<file path="config.mk">
export PLATFORM = ihp-sg13g2
export DESIGN_NAME = product_accumulator
export DESIGN_NICKNAME = d
export VERILOG_FILES = /design/src/rtl/product_accumulator.sv
export SDC_FILE = /design/constraint.sdc
export NUM_CORES = 1
export LEC_CHECK = 0
export BUFFER_PORTS_ARGS = -buffer_cell sg13g2_buf_2
export CELL_PAD_IN_SITES_DETAIL_PLACEMENT = 1
export CELL_PAD_IN_SITES_GLOBAL_PLACEMENT = 2
export CORE_ASPECT_RATIO = 1.25
export CORE_MARGIN = 30
export CORE_UTILIZATION = 39
export DETAILED_ROUTE_END_ITERATION = 8
export PLACE_DENSITY = 0.9
export SYNTH_ARGS = -nofsm -noshare
export SYNTH_HDL_FRONTEND = slang
export SYNTH_SLANG_ARGS = --single-unit
</file>
<file path="constraint.sdc">
create_clock -name clk -period 3.8 [get_ports clk]
set_input_delay 0.38 -clock clk [delete_from_list [all_inputs] [get_ports clk]]
set_output_delay 0.38 -clock clk [all_outputs]
set_load 0.005 [all_outputs]
</file>
<file path="src/rtl/product_accumulator.sv">
// product_accumulator
// -------------------
// Consumer end of the multiplier output stream in the MAC datapath. Signed
// products arrive over a valid/ready handshake. Each run of vec_len products
// (one vector) is summed into a signed, wrapping accumulator. Every completed
// sum is then offered on a valid/ready result port, with a sticky signed-overflow
// flag.
//
// Ports
//   clk        in   rising-edge clock
//   rst        in   synchronous reset, active low
//   mul_in     in   [MUL_WIDTH-1:0] signed product (two's complement)
//   mul_valid  in   mul_in is valid
//   mul_ready  out  product is accepted this cycle (low while rst is low)
//   vec_len    in   [LEN_WIDTH-1:0] products per vector, sampled on the first
//                   product of each vector; 0 means 1
//   acc_out    out  [ACC_WIDTH-1:0] completed signed sum (registered)
//   acc_ovf    out  signed overflow occurred somewhere in the vector
//   acc_valid  out  acc_out / acc_ovf are valid
//   acc_ready  in   downstream takes the result
//   busy       out  a vector is in progress (after its first product)
module product_accumulator #(
  parameter int MUL_WIDTH = 32,
  parameter int ACC_WIDTH = 40,
  parameter int LEN_WIDTH = 8
) (
  input  logic                 clk,
  input  logic                 rst,
  input  logic [MUL_WIDTH-1:0] mul_in,
  input  logic                 mul_valid,
  output logic                 mul_ready,
  input  logic [LEN_WIDTH-1:0] vec_len,
  output logic [ACC_WIDTH-1:0] acc_out,
  output logic                 acc_ovf,
  output logic                 acc_valid,
  input  logic                 acc_ready,
  output logic                 busy
);

  typedef enum logic [1:0] {
    IDLE  = 2'd0,
    ACCUM = 2'd1,
    HOLD  = 2'd2
  } state_t;

  localparam int CNT_WIDTH = LEN_WIDTH + 1;
  localparam logic [CNT_WIDTH-1:0] CNT_ONE = CNT_WIDTH'(1);

  state_t                state_reg, state_next;
  logic [ACC_WIDTH-1:0]  acc_reg, acc_next;
  logic                  ovf_reg, ovf_next;
  logic [CNT_WIDTH-1:0]  count_reg, count_next;
  logic [CNT_WIDTH-1:0]  len_reg, len_next;

  logic                  ready_int;
  logic [ACC_WIDTH-1:0]  prod_ext;
  logic [ACC_WIDTH-1:0]  sum;
  logic                  add_ovf;
  logic [CNT_WIDTH-1:0]  first_len;
  logic [CNT_WIDTH-1:0]  count_inc;

  // Sign-extend the product to the accumulator width.
  assign prod_ext = ACC_WIDTH'($signed(mul_in));
  assign sum      = acc_reg + prod_ext;

  // Two's-complement overflow: both operands have the same sign and the
  // wrapped sum has the other sign.
  assign add_ovf  = (acc_reg[ACC_WIDTH-1] == prod_ext[ACC_WIDTH-1]) &&
                    (sum[ACC_WIDTH-1] != acc_reg[ACC_WIDTH-1]);

  // A zero length is handled as a one-product vector.
  assign first_len = (vec_len == '0) ? CNT_ONE : {1'b0, vec_len};
  assign count_inc = count_reg + CNT_ONE;

  always_ff @(posedge clk) begin
    if (!rst) begin
      state_reg <= IDLE;
      acc_reg   <= '0;
      ovf_reg   <= 1'b0;
      count_reg <= '0;
      len_reg   <= '0;
    end else begin
      state_reg <= state_next;
      acc_reg   <= acc_next;
      ovf_reg   <= ovf_next;
      count_reg <= count_next;
      len_reg   <= len_next;
    end
  end

  always_comb begin
    state_next = state_reg;
    acc_next   = acc_reg;
    ovf_next   = ovf_reg;
    count_next = count_reg;
    len_next   = len_reg;
    ready_int  = 1'b0;

    case (state_reg)
      IDLE: begin
        ready_int = 1'b1;
        if (mul_valid) begin
          acc_next   = prod_ext;
          ovf_next   = 1'b0;
          count_next = CNT_ONE;
          len_next   = first_len;
          state_next = (first_len == CNT_ONE) ? HOLD : ACCUM;
        end
      end

      ACCUM: begin
        ready_int = 1'b1;
        if (mul_valid) begin
          acc_next   = sum;
          ovf_next   = ovf_reg | add_ovf;
          count_next = count_inc;
          if (count_inc == len_reg) begin
            state_next = HOLD;
          end
        end
      end

      HOLD: begin
        // The result slot frees up exactly when downstream takes it, so a new
        // first product can be loaded in that same cycle without a bubble.
        ready_int = acc_ready;
        if (acc_ready) begin
          if (mul_valid) begin
            acc_next   = prod_ext;
            ovf_next   = 1'b0;
            count_next = CNT_ONE;
            len_next   = first_len;
            state_next = (first_len == CNT_ONE) ? HOLD : ACCUM;
          end else begin
            state_next = IDLE;
          end
        end
      end

      default: begin
        state_next = IDLE;
      end
    endcase
  end

  // Nothing is taken while reset is asserted.
  assign mul_ready = rst & ready_int;
  assign acc_out   = acc_reg;
  assign acc_ovf   = ovf_reg;
  assign acc_valid = (state_reg == HOLD);
  assign busy      = (state_reg == ACCUM);

endmodule

</file>
Word level (Yosys, flattened, before mapping)
Index checks and enable logic that the tools add are counted.
W data, S select, Z words.
- register bits after elaboration: 61
- bits in latches: 0
- bits in writable memories: 0
- bits in read-only memories: 0
- input bits: 44
- output and inout bits: 44
- logic and storage cells: 52
- memories kept: 0
- $add $sub $neg: 2
- multipliers: 0
- divide/modulo/power cells: 0
- $lt $le $gt $ge: 0
- equal/unequal tests: 10
- shift-type cells: 0
- mux-type cells: 24
- bitwise operators: 2
- reductions and logical operators: 9
- operators with widths (cell ; number):
    $mux W40 ; 3
    $pmux W40 S3 ; 1
    $mux W9 ; 5
    $add A40 B40 Y40 ; 1
    $pmux W9 S3 ; 1
    $pmux W9 S2 ; 1
    $mux W2 ; 6
    $add A9 B1 Y9 const B ; 1
    $eq A9 B9 Y1 ; 1
    $eq A8 B1 Y1 const B ; 1
    $logic_not A8 Y1 ; 1
    $mux W8 ; 1
    $pmux W2 S3 ; 1
    $ne A2 B1 Y1 const B ; 2
    $ne A2 B2 Y1 const B ; 2
    $reduce_and A4 Y1 ; 1
    $mux W1 ; 3
    $pmux W1 S3 ; 1
    $reduce_and A3 Y1 ; 1
    $reduce_bool A3 Y1 ; 1
    $eq A2 B1 Y1 const B ; 1
    $eq A2 B2 Y1 const B ; 1
    $logic_not A2 Y1 ; 1
    $pmux W1 S2 ; 1
    other kinds (8) ; 8

Depth between registers and ports, before layout
Gate-level depths: netlist of run 1.
- depth after elaboration: 7
- mapped depth: 15
- gate-level depth less buffers: 11

Worst setup path before layout of run 1
OpenSTA, ideal clock, no wires.
- path type: input to register
- from: input mul_in[6]
- to: register acc_reg[32] (netlist: acc_out[32])
- setup time: 0.138 ns
- arrival: 2.113 ns
- data required time: 3.662 ns
- setup slack: 1.549 ns
- cell stages on the path: 15
- path buffers: 4
- cells stage by stage: buf_2 xnor2_1 nor4_1 nand2_1 o21ai_1 buf_4 a21oi_2 nor4_2 a221oi_1 buf_4 or2_1 buf_8 mux2_1 o21ai_1 a221oi_1
- longest elaborated chain between the ends: 3
- RTL lines (what ; line ; RTL):
    from (decl) ; 29 ; input logic [MUL_WIDTH-1:0] mul_in,
    $add A40 B40 Y40 ; 64 ; assign sum = acc_reg + prod_ext;
    $mux W40 ; 113 ; if (mul_valid) begin
    $pmux W40 S3 ; 99 ; case (state_reg)
    to (signal assigned) ; 84 ; acc_reg <= acc_next;
    to (decl) ; 50 ; logic [ACC_WIDTH-1:0] acc_reg, acc_next;
No other way between the ends. The select of a mux whose other input is x is not followed.
A chain may end at the register's enable or synchronous reset.

Final worst setup path of run 1
- from: register acc_reg[1] (netlist: acc_out[1])
- to: register acc_reg[32] (netlist: acc_out[32])
- longest elaborated chain between the ends: 3
- RTL lines (what ; line):
    $add A40 B40 Y40 ; 64
    $mux W40 ; 113
    $pmux W40 S3 ; 99
No other way between the ends. The select of a mux whose other input is x is not followed.

==> results of run 1 <==
per-stage QoR:
step	setup WS, ns	power [uW]	std cells	instance area [um2]	hold WS, ns
after floorplan	1.55	1300	960	11400	0.286
after global placement	1.01	1430	1011	11800	0.300
after detailed placement	0.864	1440	1011	11800	0.304
after CTS	1.10	2350	1032	12600	0.238
after global routing	0.814	2450	1032	12600	0.246
final	1.13	2330	1032	12600	0.259
worst paths after layout:
path / to / cells past startpoint / startpoint / slack (ns)
worst max-delay path: acc_out[32] / 11 / acc_out[1] / 1.13
worst min-delay path: len_reg[7] / 3 / vec_len[7] / 0.26
worst max register to register: acc_out[32] / 11 / acc_out[1] / 1.13
worst min register to register: len_reg[2] / 2 / len_reg[2] / 0.30
logic make-up (layout without fill, tap and decap cells):
family                 count (synthesis)  in the layout  share of synthesized area
multiplexers                          15             15                     0.0248
AND/OR/NAND/NOR                      408            408                      0.333
buffers and inverters                136            208                     0.0942
AO/OA/AOI/OAI                        245            245                      0.232
other                                  1             60                   0.000661
XOR/XNOR                              36             36                     0.0476
flip-flops                            60             60                      0.268
critical path, stage by stage (launching register included):
cell and delay, ns:
sg13g2_dfrbpq_1 0.23, sg13g2_nand2_2 0.09, sg13g2_a221oi_1 0.23, sg13g2_nor4_1 0.14, sg13g2_o21ai_1 0.29, sg13g2_a21oi_2 0.18, sg13g2_nor4_2 0.35, sg13g2_a221oi_1 0.29
sg13g2_or2_1 0.27, sg13g2_mux2_1 0.19, sg13g2_o21ai_1 0.07, sg13g2_a221oi_1 0.18
metal layers:
metal / global-route usage / share of wire / vias to the layer above
Metal1: - / - / 3437
Metal3: 0.113 / 0.43 / 118
Metal5: 0 / 0.00086 / -
Metal2: 0.194 / 0.54 / 3004
Metal4: 0.00159 / 0.028 / 2
final cells by class:
| type | count | area, um2 |
|---|---|---|
| fillers | 2122 | 15200 |
| multi-input cells | 704 | 7000 |
| flip-flops and latches | 60 | 2940 |
| repair buffers | 146 | 1220 |
| clock buffers | 17 | 749 |
| tie cells | 60 | 435 |
| inverters | 41 | 223 |
| clock inverters | 4 | 21.8 |
where the power goes:
part           internal (uW)  total (uW)  switching (uW)
Sequential               917         959            42.7
Clock                    633         898             264
Combinational            184         473             289
synthesized netlist by cell type, drive strengths merged:
cell type | count | area share
and3 | 5 | 0.0058
dfrbpq | 60 | 0.27
buf | 95 | 0.074
and2 | 29 | 0.024
mux2 | 15 | 0.025
a221oi | 35 | 0.046
nand4 | 19 | 0.019
nor2b | 11 | 0.0091
or2 | 21 | 0.017
a22oi | 36 | 0.036
nand3 | 36 | 0.030
nor4 | 29 | 0.032
and4 | 6 | 0.0079
o21ai | 90 | 0.074
nand2 | 79 | 0.053
xor2 | 7 | 0.0093
nor2 | 91 | 0.060
a21o | 14 | 0.016
or4 | 6 | 0.0079
or3 | 9 | 0.010
inv | 41 | 0.020
nand2b | 19 | 0.016
a21oi | 70 | 0.059
xnor2 | 29 | 0.038
nor3 | 47 | 0.040
nand3b | 1 | 0.0012
tiehi | 1 | 0.00066
==> impl_metrics.toml, run 1 <==
[status]
outcome = "finished with violations"
failing_checks = "fanout limit"

[grt]
global_route.usage.total = 0.0751
grt_pass1_vias = 6752
gr-total-overflow = 0
first_pass_grt_wire_length_um = 45700
grt_start_max_net_pins = 17
grt_antenna_before_repair = 0

[sta]
setup_viol = 0
timing.final.hold_violations = 0
fanout_violations = 1
relSlewSlack = 0.787
timing.setup.tns_ns = 0
setup_repair_after_global_routing_missed_its_margin = "no"
fin_crit_ns = 2.67
timing_max_transition_violations_final = 0
worst_pin_slew_ns = 0.534
fin_worst_skew_ns = 0.00703
timing.fmax_ghz = 0.374
layout_worst_path_cycle_share = 0.703

[die]
die_height_um = 248
ios = 88
floorplan.initialDensity = 0.396
chipWidth_um = 210
core_area_mm2 = 0.0277
die_area_mm2 = 0.0520
placementRows = 49
n_tap_cell = 0

[setup_path]
critical_path_peak_fanout = 8
cp.arrival_ns = 2.82
critPathLaunchType = "flop"
crit_type = "reg2reg"
critical_path.endpoint_type = "flop"
cp_data_required_time_ns = 3.95

[hold_path]
worstHoldPathType = "in2reg"

[power_and_ir_drop]
ir_worst_vdd_v = 0.00286
pwr_density_cell_mw_per_mm2 = 185
total_leakage_power_uw = 0.899

[yosys]
yosys_register_bits = 60
yosysWarnings = 1
synthDistinctLibCells = 35
synth_sequential_area_ratio = 0.268
syn-mean-instance-area_um2 = 12.2
syn_inst = 901
netlist_area_mm2 = 0.0110

[drt]
drtAntennaViolNets = 0
drt_wl_total_um = 29100
drt-initial-drc-count = 386
wire_per_inst_um = 28.2
drt_pass1_iterations = 5
routed-via-count = 6561
routed_length_on_metal4_um = 804
drcViolationCount = 0
detail_route.wirelength.metal2_um = 15700
route.metal3.wl_um = 12500
vias_per_cell = 6.36

[clock_network]
tritoncts = "built"
clk_pin_slew_ns = 0.03
clockRootBuffer = "sg13g2_buf_8"
post-cts-setup-buffer-count = 0
cts.sink_count = 60
post_cts_resize_count = 0
worst_skew_pair_later_pin_latency_ns = 0.30
total_cts_buffers = 17
ctsLongestPathBuffers = 2
htree_num_levels = 4
ctsHoldBuffers = 0

[final_layout]
final_nets = 1074
layout-area-overhead-vs-synth_pct = 14.6
layout.core_utilization = 0.454
number_of_flip_flops_in_the_largest_register = 40
final_layout_size_suffix_gt1_frac = 0.111
final_cell_mix = "sg13g2_nor2_1, sg13g2_o21ai_1, sg13g2_buf_2"
antenna-diode-count = 0

[place]
final_weighted_congestion_in_routability_driven_placement = 0.521
hpwl_um = 22900
buffer_ports.inserted = 87

[flow_run]
maxcap_violations = 0
(Power assumes the default switching activity.)
==> run 2, diff against run 1 <==
- ABC_AREA: default -> 1
- CORE_UTILIZATION: 39 -> 35
- PLACE_DENSITY: 0.9 -> 0.85
- clock period: 3.8 -> 2.6 ns (I/O delays scaled with it)
==> impl_metrics.toml, run 2 <==
[status]
outcome = "finished with violations"
failing_checks = "fanout limit"

[grt]
global_route.usage.total = 0.0669
grt_antenna_before_repair = 0
grt_start_max_net_pins = 17
grt_pass1_vias = 5475
gr-total-overflow = 0
first_pass_grt_wire_length_um = 36200

[hold_path]
hold_path_end = "len_reg[5]"
hp-start = "vec_len[5]"
worstHoldPathType = "in2reg"
min_delay_path_depth = 3

[final_layout]
antenna-diode-count = 0
final_nets = 1022
final_layout_size_suffix_gt1_frac = 0.160
number_of_flip_flops_in_the_largest_register = 40
layout.core_utilization = 0.461
fillCellCount = 1935
layout-area-overhead-vs-synth_pct = 29.3
area.sequential_mm2 = 0.00294
multi_input_combinational_cell_area_mm2 = 0.00503
final-instance-count-excl-fill = 980
final_cell_mix = "sg13g2_inv_1, sg13g2_nand2_1, sg13g2_a21oi_1"

[setup_path]
critPathLaunchType = "flop"
cp.arrival_ns = 2.76
critical_path.endpoint_type = "flop"
worst_reg2reg_path_startpoint = "acc_out[1]"
cp_data_required_time_ns = 2.77
crit_path_start = "acc_out[1]"
crit_type = "reg2reg"
slowest_delay_ns = 0.19
timing.critical_path.mode_cell = "sg13g2_nand2_2"
critical_path_peak_fanout = 3
cp_slowest_cell = "sg13g2_dfrbpq_1"
r2r_slack_ns = 0.009
r2r-end = "acc_out[39]"
reg2regPathDepth = 32

[drt]
drt_pass1_iterations = 6
routed-via-count = 5404
drt-initial-drc-count = 213
drtAntennaViolNets = 0
wire_per_inst_um = 24.1
drcViolationCount = 0
drt_wl_total_um = 23600
vias_per_cell = 5.51

[yosys]
syn-mean-instance-area_um2 = 11.8
syn_inst = 742
largest_area_contributor_in_the_synthesized_netlist = "sg13g2_dfrbpq_1"
synth_compound_area_frac = 0.208
synth_simple_gate_area_share = 0.309
yosysMostFrequentCell = "sg13g2_nand2_1"
post_synth_main_area_contributors = "sg13g2_dfrbpq_1, sg13g2_a21oi_1, sg13g2_nand2_1, sg13g2_inv_1, sg13g2_nor2_1"
synthDominantCellAreaShare = 0.337
synth_sequential_area_ratio = 0.337
synth.area.mux_share = 0
netlist_area_mm2 = 0.00872
yosysWarnings = 1
yosys_register_bits = 60
synthDistinctLibCells = 29
synth_common_cells = "sg13g2_nand2_1, sg13g2_a21oi_1, sg13g2_inv_1"
synth_top_flop_cell = "sg13g2_dfrbpq_1"
synth_comb_area_leader = "simple AND/OR/NAND/NOR gates"
synthXorXnorAreaFrac = 0.0549

[die]
die_height_um = 236
n_tap_cell = 0
chipWidth_um = 201
placementRows = 46
ios = 88
core_area_mm2 = 0.0245
die_area_mm2 = 0.0476
floorplan.initialDensity = 0.357

[sta]
fin_crit_ns = 2.59
fanout_violations = 1
fin_worst_skew_ns = 0.00845
worst_pin_slew_ns = 0.395
timing.fmax_ghz = 0.386
timing_max_transition_violations_final = 0
setup_viol = 0
timing.final.hold_violations = 0
setup_repair_after_global_routing_missed_its_margin = "yes"
relSlewSlack = 0.842
layout_worst_path_cycle_share = 0.997

[place]
hpwl_um = 19100
buffer_ports.inserted = 87
final_weighted_congestion_in_routability_driven_placement = 0.519
placedCellCount = 940

[clock_network]
total_cts_buffers = 17
ctsLongestPathBuffers = 2
cts.sink_count = 60
htree_num_levels = 4
clockRootBuffer = "sg13g2_buf_8"
worst_skew_pair_later_pin_latency_ns = 0.30
ctsHoldBuffers = 0
clk_pin_slew_ns = 0.03
tritoncts = "built"

[power_and_ir_drop]
pwr_density_cell_mw_per_mm2 = 316
ir_worst_vdd_v = 0.00363
total_leakage_power_uw = 0.768

[flow_run]
maxcap_violations = 0
[run 2: cell types whose count changed after synthesis, moves of 24 or more]
cell,before,now
sg13g2_inv_1,41,109
sg13g2_nor3_1,45,3
sg13g2_nor4_1,26,2
sg13g2_buf_1,74,17
sg13g2_and2_1,29,4
sg13g2_a21oi_1,67,114
sg13g2_a221oi_1,35,3
sg13g2_o21ai_1,90,50
sg13g2_nand2_1,77,121
[run 2: worst max path at each step]
| stage | to | slack (ns) | cells past startpoint |
|---|---|---|---|
| after floorplan | acc_out[37] | 0.20 | 29 |
| after global placement | acc_ovf | -0.05 | 31 |
| after detailed placement | acc_ovf | -0.16 | 31 |
| after CTS | acc_out[39] | 0.03 | 30 |
| after global routing | acc_ovf | -0.27 | 31 |
| final | acc_out[39] | 0.009 | 32 |
[run 2: routing by layer]
metal / routed length [um] / GRT usage
Metal2: 13800 / 0.185
Metal3: 9170 / 0.0927
Metal4: 627 / 0.000375
Metal5: 0 / 0
[run 2: layout make-up]
type	count	area share
clock buffers	17	0.0665
clock inverters	4	0.00193
inverters	110	0.0533
multi-input cells	547	0.447
flip-flops and latches	60	0.261
tie cells	60	0.0386
repair buffers	182	0.132
[run 2: repair_timing]
action / 4_1_cts / 5_1_grt
setup endpoints to repair: 6 / 18
pin swaps: 1 / 13
resized for setup: 0 / 16
gates cloned: 0 / 0
setup buffers: 1 / 19
[run 2: cell families after synthesis]
kind of cell,after synthesis
xor+xnor,33
other cells,1
flops,60
buf+inv,134
simple gates,322
compound gates,192
[run 2: worst max-delay path, delay by kind of cell (launching register included)]
family,cells,cell delay [ns]
buffers and inverters,1,0.09
DFF,1,0.19
AOI/OAI and AO/OA,1,0.15
and+or+nand+nor,30,2.03
[run 2: power breakdown]
group	total, uW	switching, uW	internal [uW]
sequential	1450	66.2	1390
combinational	817	488	329
clock	1290	369	924
total	3570	924	2640
[run 2: stage by stage]
stage / TNS, ns / worst slack, ns / power (uW) / instance area [um2] / hold WS, ns
final: 0 / 0.00873 / 3570 / 11300 / 0.146
after global routing: -3.25 / -0.274 / 3750 / 11300 / 0.123
after CTS: 0 / 0.0295 / 3570 / 11100 / 0.114
after detailed placement: -1.17 / -0.164 / 2260 / 10300 / 0.285
after global placement: -0.201 / -0.0493 / 2230 / 10300 / 0.288
after floorplan: 0 / 0.204 / 1950 / 9150 / 0.278
==> run 3, diff against run 2 <==
- clock period: 2.6 -> 2.9 ns (I/O delays scaled with it)
==> impl_metrics.toml, run 3 (synthesis results as in run 2) <==
[drt]
vias_per_cell = 5.51
drt-initial-drc-count = 165
detail_route.wirelength.metal2_um = 13700
drt_wl_total_um = 23400
routed-via-count = 5222
routed_length_on_metal4_um = 583
drtAntennaViolNets = 0
drt_pass1_iterations = 4
route.metal3.wl_um = 9130
drcViolationCount = 0
wire_per_inst_um = 24.7

[die]
ios = 88
placementRows = 46
n_tap_cell = 0
die_area_mm2 = 0.0476
floorplan.initialDensity = 0.357
core_area_mm2 = 0.0245
chipWidth_um = 201
die_height_um = 236

[clock_network]
clk_pin_slew_ns = 0.03
tritoncts = "built"
clockRootBuffer = "sg13g2_buf_8"
ctsLongestPathBuffers = 2
ctsHoldBuffers = 0
cts.sink_count = 60
total_cts_buffers = 17
worst_skew_pair_later_pin_latency_ns = 0.30
htree_num_levels = 4

[place]
hpwl_um = 19200
final_weighted_congestion_in_routability_driven_placement = 0.527
buffer_ports.inserted = 87
dpl-instance-area_mm2 = 0.00999
placedCellCount = 897

[status]
outcome = "finished with violations"
failing_checks = "fanout limit"

[grt]
grtUsagemetal3 = 0.0928
grt_antenna_before_repair = 0
global_route.usage.total = 0.0664
metal2_routing_resource_usage_after_global_routing = 0.180
gr-total-overflow = 0
global_route_metal4_usage = 0.00197
grt_pass1_vias = 5381
grt_busiest_layer = "Metal2"
grt_start_max_net_pins = 17
first_pass_grt_wire_length_um = 35700

[setup_path]
cp_data_required_time_ns = 3.06
slowest_delay_ns = 0.19
cp_slowest_cell = "sg13g2_dfrbpq_2"
timing.critical_path.mode_cell = "sg13g2_nand2_2"
critical_path_peak_fanout = 4
r2r-end = "acc_out[33]"
crit_path_start = "acc_out[0]"
critPathLaunchType = "flop"
critical_path.endpoint_type = "flop"
critical_path.top_delay_family = "simple AND/OR/NAND/NOR gates"
reg2regPathDepth = 28
worstPathBufferInverterCount = 1
crit_type = "reg2reg"
worst_reg2reg_path_startpoint = "acc_out[0]"
cp.arrival_ns = 2.86
r2r_slack_ns = 0.19

[sta]
fin_worst_skew_ns = 0.0106
worst_pin_slew_ns = 0.470
fanout_violations = 1
hold-worst-slack_ns = 0.181
setup_viol = 0
timing_max_transition_violations_final = 0
fin_crit_ns = 2.71
timing.fmax_ghz = 0.370
layout_worst_path_cycle_share = 0.933
timing.final.hold_violations = 0
relSlewSlack = 0.813
setup_repair_after_global_routing_missed_its_margin = "yes"

[final_layout]
antenna-diode-count = 0
number_of_flip_flops_in_the_largest_register = 40
finalInstanceArea_mm2 = 0.0110
final-instance-count-excl-fill = 948
final_nets = 990
layout-area-overhead-vs-synth_pct = 26.2
final_cell_mix = "sg13g2_nand2_1, sg13g2_a21oi_1, sg13g2_inv_1"
layout.cells.most_common = "sg13g2_nand2_1"
final_layout_size_suffix_gt1_frac = 0.155

[hold_path]
hold_path_end = "len_reg[5]"
worstHoldPathType = "in2reg"
hp-start = "vec_len[5]"
min_delay_path_depth = 3

[power_and_ir_drop]
total_leakage_power_uw = 0.789
pwr_density_cell_mw_per_mm2 = 288
ir_worst_vdd_v = 0.00341

[flow_run]
maxcap_violations = 0
-- run 3: area by class of cell --
class	count	area [um2]
repair buffers	150	1250
clock inverters	4	21.8
clock buffers	17	749
fillers	1914	13500
tie cells	60	435
inverters	110	601
multi-input cells	547	5010
flip-flops and latches	60	2940
-- run 3: worst max-delay path by stage --
stage,endpoint,slack [ns],cells past startpoint
final,acc_out[33],0.19,28
after global routing,acc_out[37],-0.10,29
after CTS,acc_out[39],0.09,32
after detailed placement,acc_out[39],-0.02,33
after global placement,acc_out[39],0.13,32
after floorplan,acc_out[37],0.47,29
-- run 3: through the flow --
step           TNS, ns  power [uW]  setup slack [ns]  utilization
2_1_floorplan        0        1750             0.474            -
3_3_place_gp         0        1970             0.129        0.409
3_5_place_dp   -0.0270        2000           -0.0218        0.409
4_1_cts              0        3180            0.0879        0.440
5_1_grt         -0.458        3340            -0.102        0.450
6_report             0        3170             0.195        0.450
-- run 3: what timing repair did --
| action | 4_1_cts | 5_1_grt |
|---|---|---|
| resized for setup | 0 | 8 |
| hold endpoints to repair | 0 | 0 |
| setup endpoints to repair | 0 | 11 |
| setup buffers | 0 | 30 |
-- run 3: report_power, final --
group	switching [uW]	internal [uW]
combinational	430	276
sequential	58.2	1250
clock	336	828
total	824	2350
-- run 3: layer usage --
| metal | part of all wire | vias to the layer above |
|---|---|---|
| Metal5 | 0.00013 | - |
| Metal4 | 0.025 | 2 |
| Metal3 | 0.39 | 82 |
| Metal2 | 0.59 | 2329 |
| Metal1 | - | 2809 |
-- run 3: worst reg2reg max path: cells and delay by family (launching register included) --
| kind | cells | stage delay (ns) |
|---|---|---|
| flops | 1 | 0.19 |
| simple gates | 23 | 1.86 |
| buf+inv | 1 | 0.04 |
| compound gates | 4 | 0.51 |
